### config.mk
export PLATFORM = ihp-sg13g2
export DESIGN_NAME = sensor_condition_sync
export DESIGN_NICKNAME = d
export VERILOG_FILES = /design/src/rtl/train_ctrl_pkg.sv /design/src/rtl/sensor_debounce.sv /design/src/rtl/sensor_condition_sync.sv
export SDC_FILE = /design/constraint.sdc
export NUM_CORES = 1
export LEC_CHECK = 0
export BUFFER_PORTS_ARGS = -buffer_cell sg13g2_buf_2
export CORE_AREA = 20 20 190 193
export CTS_BUF_LIST = sg13g2_buf_8 sg13g2_buf_16
export CTS_CLUSTER_SIZE = 8
export DETAILED_ROUTE_END_ITERATION = 12
export DIE_AREA = 0 0 210 213
export PLACE_DENSITY = 0.75
export SLEW_MARGIN = 20
export SYNTH_ARGS = -nofsm -noshare
export SYNTH_HDL_FRONTEND = slang
export SYNTH_SLANG_ARGS = --single-unit
### constraint.sdc
create_clock -name CLK -period 1.3 [get_ports CLK]
set_input_delay 0.26 -clock CLK [delete_from_list [all_inputs] [get_ports CLK]]
set_output_delay 0.26 -clock CLK [all_outputs]
set_load 0.05 [all_outputs]
### src/rtl/train_ctrl_pkg.sv
// Shared definitions for the train controller condition path: condition
// modes, configuration word layout and the power-on condition table.
package train_ctrl_pkg;

  typedef enum logic [1:0] {
    COND_ANY   = 2'd0,
    COND_NONE  = 2'd1,
    COND_TIMER = 2'd2,
    COND_ZERO  = 2'd3
  } cond_mode_e;

  localparam int CFG_MODE_W   = 2;
  localparam int CFG_MASK_LSB = 0;

  // The mode field sits directly above the sensor mask.
  function automatic int cfg_mode_lsb(input int n_sensors);
    return n_sensors;
  endfunction

  // Default mode per table entry; boards with fewer than six sensors get an all-ZERO table.
  function automatic cond_mode_e default_mode(input int idx, input int n_sensors, input int sel_w);
    cond_mode_e mode;
    mode = COND_ZERO;
    if (n_sensors >= 6 && idx < (1 << sel_w) && idx < 16) begin
      case (idx)
        2, 3, 4, 5: mode = COND_TIMER;
        10, 11:     mode = COND_NONE;
        default:    mode = COND_ANY;
      endcase
    end
    return mode;
  endfunction

  // Default sensor mask per table entry (bit i = sensor S(i+1)).
  function automatic logic [31:0] default_mask(input int idx, input int n_sensors, input int sel_w);
    logic [31:0] mask;
    mask = 32'h0;
    if (n_sensors >= 6 && idx < (1 << sel_w) && idx < 16) begin
      case (idx)
        0:       mask = 32'h21;
        1:       mask = 32'h12;
        6, 9:    mask = 32'h04;
        7, 8:    mask = 32'h08;
        10:      mask = 32'h0F;
        11:      mask = 32'h3C;
        12, 14:  mask = 32'h20;
        13, 15:  mask = 32'h01;
        default: mask = 32'h00;
      endcase
    end
    return mask;
  endfunction

endpackage

### src/rtl/sensor_debounce.sv
// One track sensor: two-flop synchroniser followed by a stability counter.
// A change is accepted only after DEBOUNCE_CYC consecutive differing samples.
module sensor_debounce #(
  parameter int DEBOUNCE_CYC = 4
) (
  input  logic clk,
  input  logic rst,
  input  logic raw_i,
  output logic stable_o
);

  localparam int CNT_W = $clog2(DEBOUNCE_CYC + 1);
  localparam logic [CNT_W-1:0] CNT_LAST = CNT_W'(DEBOUNCE_CYC - 1);

  logic             sync1_q, sync1_d;
  logic             sync2_q, sync2_d;
  logic [CNT_W-1:0] cnt_q, cnt_d;
  logic             stable_q, stable_d;

  // Count differing samples; flip the stable level on the last one and restart.
  always_comb begin
    sync1_d  = raw_i;
    sync2_d  = sync1_q;
    cnt_d    = '0;
    stable_d = stable_q;
    if (sync2_q != stable_q) begin
      if (cnt_q == CNT_LAST) begin
        stable_d = sync2_q;
      end else begin
        cnt_d = cnt_q + CNT_W'(1);
      end
    end
  end

  // Synchroniser, counter and stable level registers.
  always_ff @(posedge clk) begin
    if (rst) begin
      sync1_q  <= 1'b0;
      sync2_q  <= 1'b0;
      cnt_q    <= '0;
      stable_q <= 1'b0;
    end else begin
      sync1_q  <= sync1_d;
      sync2_q  <= sync2_d;
      cnt_q    <= cnt_d;
      stable_q <= stable_d;
    end
  end

  assign stable_o = stable_q;

endmodule

### src/rtl/sensor_condition_sync.sv
// Debounced sensors feed a programmable per-state condition table; the
// selected condition is registered and turned into a rise pulse and a
// req/ack event for the main controller FSM.
module sensor_condition_sync
  import train_ctrl_pkg::*;
#(
  parameter int N_SENSORS    = 6,
  parameter int SEL_W        = 4,
  parameter int DEBOUNCE_CYC = 4
) (
  input  logic                 CLK,
  input  logic                 RST,
  input  logic [N_SENSORS-1:0] SENSORS,
  input  logic                 TIMER,
  input  logic [SEL_W-1:0]     Selector,
  input  logic                 Enable,
  input  logic                 CFG_WE,
  input  logic [SEL_W-1:0]     CFG_ADDR,
  input  logic [N_SENSORS+1:0] CFG_DATA,
  output logic                 COND,
  output logic                 COND_RISE,
  output logic                 EVT_REQ,
  input  logic                 EVT_ACK,
  output logic                 OVERRUN,
  output logic [N_SENSORS-1:0] SENS_STABLE
);

  localparam int DEPTH    = 1 << SEL_W;
  localparam int ENTRY_W  = N_SENSORS + 2;
  localparam int MODE_LSB = cfg_mode_lsb(N_SENSORS);

  logic [N_SENSORS-1:0] stable;

  for (genvar g = 0; g < N_SENSORS; g++) begin : g_sensor
    sensor_debounce #(
      .DEBOUNCE_CYC(DEBOUNCE_CYC)
    ) u_debounce (
      .clk     (CLK),
      .rst     (RST),
      .raw_i   (SENSORS[g]),
      .stable_o(stable[g])
    );
  end

  logic [ENTRY_W-1:0] table_q [DEPTH];
  logic [ENTRY_W-1:0] table_d [DEPTH];

  // Table write port; the new entry is only visible to evaluation next cycle.
  always_comb begin
    table_d = table_q;
    if (CFG_WE) begin
      table_d[CFG_ADDR] = CFG_DATA;
    end
  end

  // Table storage, reloaded with the default condition map on reset.
  always_ff @(posedge CLK) begin
    if (RST) begin
      for (int i = 0; i < DEPTH; i++) begin
        table_q[i] <= {default_mode(i, N_SENSORS, SEL_W),
                       N_SENSORS'(default_mask(i, N_SENSORS, SEL_W))};
      end
    end else begin
      table_q <= table_d;
    end
  end

  logic [ENTRY_W-1:0]   sel_entry;
  cond_mode_e           sel_mode;
  logic [N_SENSORS-1:0] hits;
  logic                 eval_cond;

  // Evaluate the entry addressed by the current controller state.
  always_comb begin
    sel_entry = table_q[Selector];
    sel_mode  = cond_mode_e'(sel_entry[MODE_LSB +: CFG_MODE_W]);
    hits      = stable & sel_entry[CFG_MASK_LSB +: N_SENSORS];
    case (sel_mode)
      COND_ANY:   eval_cond = |hits;
      COND_NONE:  eval_cond = ~|hits;
      COND_TIMER: eval_cond = TIMER;
      default:    eval_cond = 1'b0;
    endcase
  end

  logic             cond_q, cond_d;
  logic             cond_prev_q, cond_prev_d;
  logic [SEL_W-1:0] sel_q, sel_d;
  logic             sel_chg_q, sel_chg_d;
  logic             evt_req_q, evt_req_d;
  logic             overrun_q, overrun_d;
  logic             sel_diff;
  logic             rise;

  // Edge detection and event handshake; a state change or disable drops any pending event.
  always_comb begin
    sel_diff    = (Selector != sel_q);
    cond_d      = Enable & eval_cond;
    cond_prev_d = cond_q;
    sel_d       = Selector;
    sel_chg_d   = sel_diff;
    rise        = cond_q & ~cond_prev_q & Enable & ~sel_chg_q;
    evt_req_d   = evt_req_q;
    if (!Enable || sel_diff) begin
      evt_req_d = 1'b0;
    end else if (rise) begin
      evt_req_d = 1'b1;
    end else if (EVT_ACK) begin
      evt_req_d = 1'b0;
    end
    overrun_d = overrun_q | (rise & evt_req_q & ~EVT_ACK);
  end

  // Condition, selector history and handshake registers.
  always_ff @(posedge CLK) begin
    if (RST) begin
      cond_q      <= 1'b0;
      cond_prev_q <= 1'b0;
      sel_q       <= '0;
      sel_chg_q   <= 1'b0;
      evt_req_q   <= 1'b0;
      overrun_q   <= 1'b0;
    end else begin
      cond_q      <= cond_d;
      cond_prev_q <= cond_prev_d;
      sel_q       <= sel_d;
      sel_chg_q   <= sel_chg_d;
      evt_req_q   <= evt_req_d;
      overrun_q   <= overrun_d;
    end
  end

  assign COND        = cond_q;
  assign COND_RISE   = rise;
  assign EVT_REQ     = evt_req_q;
  assign OVERRUN     = overrun_q;
  assign SENS_STABLE = stable;

endmodule

==> results of run 1 <==
-- state kept, by name, summed over array words and instances, names as in the netlist --
name	cells
cond_prev_q	1
COND	1
sel_q	4
g_sensor.u_debounce.sync2_q	6
g_sensor.u_debounce.sync1_q	6
g_sensor.u_debounce.cnt_q	18
sel_chg_q	1
g_sensor.u_debounce.stable_o	6
OVERRUN	1
EVT_REQ	1
table_q	128
-- area by class of cell --
type	count	share of cell area (%)
Multi-Input combinational cell	612	32.7
Sequential cell	173	43.9
Inverter	6	0.178
Clock buffer	49	7.78
Clock inverter	13	0.366
Timing Repair Buffer	162	8.60
Tie cell	173	6.50
-- where the power goes --
part           switching (mW)  internal, mW
sequential             0.0296          7.19
combinational           0.358         0.272
clock                    1.74          3.68
-- worst min path at each step --
stage | slack (ns) | start | end | depth (start not counted)
4_1_cts | 0.007 | SENSORS[4] | g_sensor[4].u_debounce.sync1_q$_SDFF_PP0_ | 2
3_5_place_dp | 0.25 | g_sensor[3].u_debounce.sync1_q$_SDFF_PP0_ | g_sensor[3].u_debounce.sync2_q$_SDFF_PP0_ | 1
6_report | 0.03 | SENSORS[4] | g_sensor[4].u_debounce.sync1_q$_SDFF_PP0_ | 2
3_3_place_gp | 0.25 | g_sensor[3].u_debounce.sync1_q$_SDFF_PP0_ | g_sensor[3].u_debounce.sync2_q$_SDFF_PP0_ | 1
5_1_grt | 0.004 | SENSORS[2] | g_sensor[2].u_debounce.sync1_q$_SDFF_PP0_ | 2
2_1_floorplan | 0.25 | g_sensor[0].u_debounce.sync1_q$_SDFF_PP0_ | g_sensor[0].u_debounce.sync2_q$_SDFF_PP0_ | 1
-- critical path: cells and delay by family, from the launching register on --
| family | cells | cell delay [ns] |
|---|---|---|
| DFF | 1 | 0.20 |
| and+or+nand+nor | 1 | 0.20 |
| buffers and inverters | 2 | 0.19 |
-- through the flow --
stage                     total power, mW  instances  util [%]  TNS [ns]  worst slack [ns]
final                                13.3       1188      67.1         0            0.0608
after global routing                 13.6       1188      67.1   -0.0157           -0.0157
after CTS                            13.3       1185      66.9         0            0.0320
after detailed placement             7.89       1123      61.4    -0.348            -0.260
after global placement               7.88       1123      61.4    -0.257            -0.239
after floorplan                      7.69       1042         -         0            0.0190
-- cell usage after synthesis, drive strengths merged --
cell      n
mux2     53
buf      78
a21oi   110
xor2      4
nand3     6
nand2b   10
xnor2    12
dfrbpq  173
nand4     5
inv       6
nor4     11
tiehi     1
o21ai    23
a221oi    1
nand3b    2
nor2     46
nor2b    23
and2      3
nor3     22
nand2   222
or3       1
and4      1
or2      37
mux4     20
-- metal layers --
metal	global-route usage, %	vias up
Metal1	-	3519
Metal2	24.0	3111
Metal3	14.5	182
Metal4	0.241	0
Metal5	0	-
-- logic make-up after synthesis --
| family | count (synthesis) |
|---|---|
| AND/OR/NAND/NOR | 389 |
| buffers and inverters | 84 |
| other | 1 |
| multiplexers | 73 |
| flip-flops | 173 |
| AO/OA/AOI/OAI | 134 |
| XOR/XNOR | 16 |
-- timing repair --
| action | 4_1_cts | 5_1_grt |
|---|---|---|
| hold buffers | 0 | 2 |
| endpoints found under the setup margin | 1 | 1 |
| endpoints found under the hold margin | 0 | 2 |
| setup buffers | 0 | 1 |
| pin swaps | 1 | 1 |
| resized for setup | 2 | 2 |
==> impl_results.md, run 1 <==
* Worst setup SP type: flip-flop
* Sequential fraction of the synthesis area at 54.3%
* Req. time, crit path at 1.04 ns
* Area taken by multi-input logic gates at 6330 um^2
* Top-area cell type share of the netlist area at 54.3%
* CP Max Fanout at 3
* Failing checks: max-fanout violations
* Critical-path top delay cell: dfrbpq_2
* Skew-Pair Late Insertion Delay at 0.38 ns
* Rows at 45
* Leakage at 714 nW
* # DRC at 0
* Max-cap viol count at 0
* Port Buffers at 37
* Most frequent cells in the layout: 220 x nand2_1, 173 x tiehi, 172 x dfrbpq_1
* Mux cell area share after synthesis at 11.0%
* Max frequency at 807 MHz
* Boundary Pins at 38
* Gp weighted congestion at 0.535
* Metal3 WL at 13500 um
* R2r worst-path depth at 5
* Routed WL per cell at 26.1 um
* Final Hold Violating Endpoints at 0
* Pre-antenna DRT Iters at 4
* Crit path cell chain: inv_2 > nor4_2 > buf_8
* Final Max Tran Viols at 0
* Seq. cell area at 8480 um^2
* FF-to-FF Start: table_q[79]$_SDFFE_PP0P_
* Vias in the first global route at 6848
* Tcrit/Tclk final at 95.3%
* Die Area at 44700 um^2
* Clock net sink count at 173
* Height of the die at 213 um
* DRT iter0 DRCs at 392
* Hold WC Path Type: input pin to flip-flop
* Core Area at 28800 um^2
* Maximum vdd drop at 11.5 mV
* Compound-cell area share of the yosys netlist at 7.82%
* H-tree level count at 5
* Clock slew at reported path FFs at 0.03 ns
* Final setup viols at 0
* CTS tree: done
* Simple-Gate Fraction of Synth Area at 20.1%
* CTS root buf: buf_8
* Crit path kind: flip-flop to primary output
* DR WL Metal4 at 1560 um
* Synth top area cells: dfrbpq_1 54%, nand2_1 10%, a21oi_1 6.4%, mux2_1 6.2%, mux4_1 4.9%
* Area grow syn2layout at 23.8%
* Fin Hold WS at 0.0343 ns
* Post-route cell area at 19300 um^2
* Highest metal used: Metal4
* Drt total wl at 31000 um
* Clock Tree Buf Depth at 3
* Commonest non-fill, non-tap cell in the layout: nand2_1
* Main combinational cell family by area after synthesis: simple AND/OR/NAND/NOR gates
* ANT nets after route at 0
* Status: finished with violations
* Kind of end point of the critical path: primary output
* Die W at 210 um
* Total grt overflow at 0
* Rel. slew slack at 88.4%
* Min cycle time layout at 1.24 ns
* Tapcells at 0
* Initial Utilization at 54.2%
* Total CTS buffers at 49
* Reg-to-Reg End: COND$_SDFF_PP0_
* Max-fanout violation count at 1
* Area leader, netlist: dfrbpq_1
* Synth Cell Area at 15600 um^2
* Synth warn at 1
* Worst Max-Slew Pin Slew at 0.292 ns
* Crit path DAT at 0.98 ns
* Global Route Usage Sum at 9.41%
* Share of cells above drive strength 1 at 12.9%
* Diode count at 0
* Post-DP HPWL at 23700 um
* R2R Setup Slk at 0.10 ns
* Final net count at 1205
* Worst setup startpoint: COND$_SDFF_PP0_
* XOR/XNOR share of the synthesized area at 1.49%
* Mapped Cells at 870
* Slowest stage delay, CP at 0.20 ns
* Worst setup path end: COND_RISE
* Clock Skew at 0.0151 ns
* Average size of a mapped cell at 18.0 um^2
* Largest net degree at the start of global routing at 17
* Number of vias per cell at 5.73
* WL Metal2 at 15900 um
* First-pass GRT wire length at 47800 um
* Initial antenna violation count at 0
* Seq cells post-synth at 173
* PD cells at 687 nW/um^2
* Synth cell types at 32
* Via Count at 6812
* Fillers at 1360
* Post-DP Area at 17700 um^2
No activity file was read; power rests on OpenSTA's default activity.
==> inputs of run 2 (changes only) <==
Settings changed: REMOVE_ABC_BUFFERS from default to 1.
==> run 2 against run 1 <==
  * The flow still finishes with violations (max-fanout violations)
  * Sequential power hardly changed
  * Utilization grew 0.68 points
  * Non-clock buffer count grew 21
  * Register-to-register slack worse by 0.02 ns
  * Sequential share of layout area shrank 0.44 points
  * Flip-flop and latch count did not move
  * Via count is 0.56% higher
  * Largest power group unchanged
  * Highest routed layer unchanged
==> impl_results.md, run 2 (synthesis results as in run 1) <==
* Initial antenna violation count at 0 (unchanged)
* Maximum vdd drop at 7.18 mV (-37%)
* Via Count at 6850 (+0.56%)
* CTS tree: done
* Initial Utilization at 54.2% (unchanged)
* Clock Tree Buf Depth at 3 (unchanged)
* Tapcells at 0 (unchanged)
* Status: finished with violations
* Final Max Tran Viols at 0 (unchanged)
* Post-DP Area at 17800 um^2 (+0.53%)
* Post-route cell area at 19500 um^2 (+1.0%)
* Most flop-heavy register: table_q
* Skew-Pair Late Insertion Delay at 0.39 ns (about the same)
* DRT iter0 DRCs at 305 (-22%)
* Height of the die at 213 um (unchanged)
* Clock net sink count at 173 (unchanged)
* Final Hold Violating Endpoints at 0 (unchanged)
* Core Area at 28800 um^2 (unchanged)
* Final worst slack at 0.0837 ns (+0.0229 ns)
* Largest net degree at the start of global routing at 17 (unchanged)
* Post-Place Worst Slack at -0.229 ns (+0.0308 ns)
* Share of cells above drive strength 1 at 13.2% (+0.27 points)
* Max reg flops at 128 (unchanged)
* Failing checks: max-fanout violations
* Rows at 45 (unchanged)
* Kind of end point of the critical path: flip-flop
* Final net count at 1226 (+1.7%)
* CP Max Fanout at 2 (-1)
* Worst setup SP type: flip-flop
* Vias in the first global route at 6904 (+0.82%)
* Die W at 210 um (unchanged)
* Most frequent cells in the layout: 220 x nand2_1, 173 x tiehi, 172 x dfrbpq_1
* Diode count at 0 (unchanged)
* Leakage at 703 nW (-1.5%)
* Number of vias per cell at 5.67 (-1.2%)
* # DRC at 0 (unchanged)
* CTS root buf: buf_8
* Top Registers: table_q: 128 flops, g_sensor.u_debounce.cnt_q: 18 flops
* Pre-antenna DRT Iters at 4 (unchanged)
* H-tree level count at 5 (unchanged)
* Total CTS buffers at 49 (unchanged)
* Boundary Pins at 38 (unchanged)
* First-pass GRT wire length at 48600 um (+1.7%)
* Max-cap viol count at 0 (unchanged)
* Max-fanout violation count at 1 (unchanged)
* Min cycle time layout at 1.22 ns (-0.0229 ns)
* PD cells at 680 nW/um^2 (-0.91%)
* Area grow syn2layout at 25.0%
* RSZ-0062 raised after global routing: false
* Port Buffers at 37 (unchanged)
* Drt total wl at 31800 um (+2.6%)
* Commonest non-fill, non-tap cell in the layout: nand2_1
* Crit path kind: flip-flop to flip-flop
* Global Route Usage Sum at 9.65% (+0.25 points)
* Clock Skew at 0.0254 ns (+0.0102 ns)
* Rel. slew slack at 89.9% (+1.6 points)
* Tcrit/Tclk final at 93.6% (-1.8 points)
* Die Area at 44700 um^2 (unchanged)
* Routed WL per cell at 26.3 um (+0.79%)
* Post-DP HPWL at 24200 um (+1.9%)
* Total grt overflow at 0 (unchanged)
* Max frequency at 822 MHz (+1.9%)
* Gp weighted congestion at 0.555 (+3.6%)
* Hold WC Path Type: input pin to flip-flop
* Final setup viols at 0 (unchanged)
* Worst Max-Slew Pin Slew at 0.253 ns (-0.0392 ns)
* Crit path DAT at 1.49 ns (+0.51 ns)
* Clock slew at reported path FFs at 0.03 ns (about the same)
* Req. time, crit path at 1.57 ns (+0.53 ns)
* ANT nets after route at 0 (unchanged)
## run 2: routing by layer
metal / vias up / wire length (um) / global-route usage [%]
Metal5: - / 0 / 0
Metal4: 0 / 1360 / 0.342
Metal3: 186 / 14400 / 15.4
Metal2: 3107 / 16100 / 23.8
Metal1: 3557 / - / -
## run 2: worst max-delay path: stages (launching register included)
cell and delay [ns]:
dfrbpq_1 0.20, mux4_1 0.21, mux4_1 0.22, nor4_2 0.14, nand4_1 0.15, mux2_1 0.17
## run 2: power by group
| part | switching (mW) | internal (mW) |
|---|---|---|
| registers | 0.0315 | 7.19 |
| clock network | 1.73 | 3.68 |
| logic | 0.363 | 0.285 |
## run 2: cell type report
class / count / area, um^2
Timing Repair Buffer: 183 / 1860
Inverter: 6 / 32.7
Fill cell: 1358 / 9300
Tie cell: 173 / 1260
Sequential cell: 173 / 8480
Clock inverter: 13 / 70.8
Clock buffer: 49 / 1500
Multi-Input combinational cell: 612 / 6330
## run 2: worst paths after layout
check	from	end	cells past startpoint	slack [ns]
worst max-delay path	table_q[31]$_SDFFE_PP0P_	COND$_SDFF_PP0_	5	0.08
worst min register to register	g_sensor[0].u_debounce.sync1_q$_SDFF_PP0_	g_sensor[0].u_debounce.sync2_q$_SDFF_PP0_	1	0.26
worst min-delay path	SENSORS[0]	g_sensor[0].u_debounce.sync1_q$_SDFF_PP0_	2	0.03
worst max register to register	table_q[31]$_SDFFE_PP0P_	COND$_SDFF_PP0_	5	0.08
## run 2: what timing repair did
item,CTS,global route
endpoints found under the hold margin,0,5
pin swaps,0,1
resized for setup,3,1
hold buffers,0,5
endpoints found under the setup margin,1,1
setup buffers,0,7
## run 2: metrics by stage
step	hold WS (ns)	util [%]	power [mW]	TNS (ns)	instances
after floorplan	0.243	-	7.54	-0.597	964
after global placement	0.249	61.7	7.89	-0.361	1135
after detailed placement	0.250	61.7	7.90	-0.392	1135
after CTS	0.00681	67.3	13.3	0	1197
after global routing	0.000606	67.7	13.6	0	1209
final	0.0349	67.7	13.3	0	1209
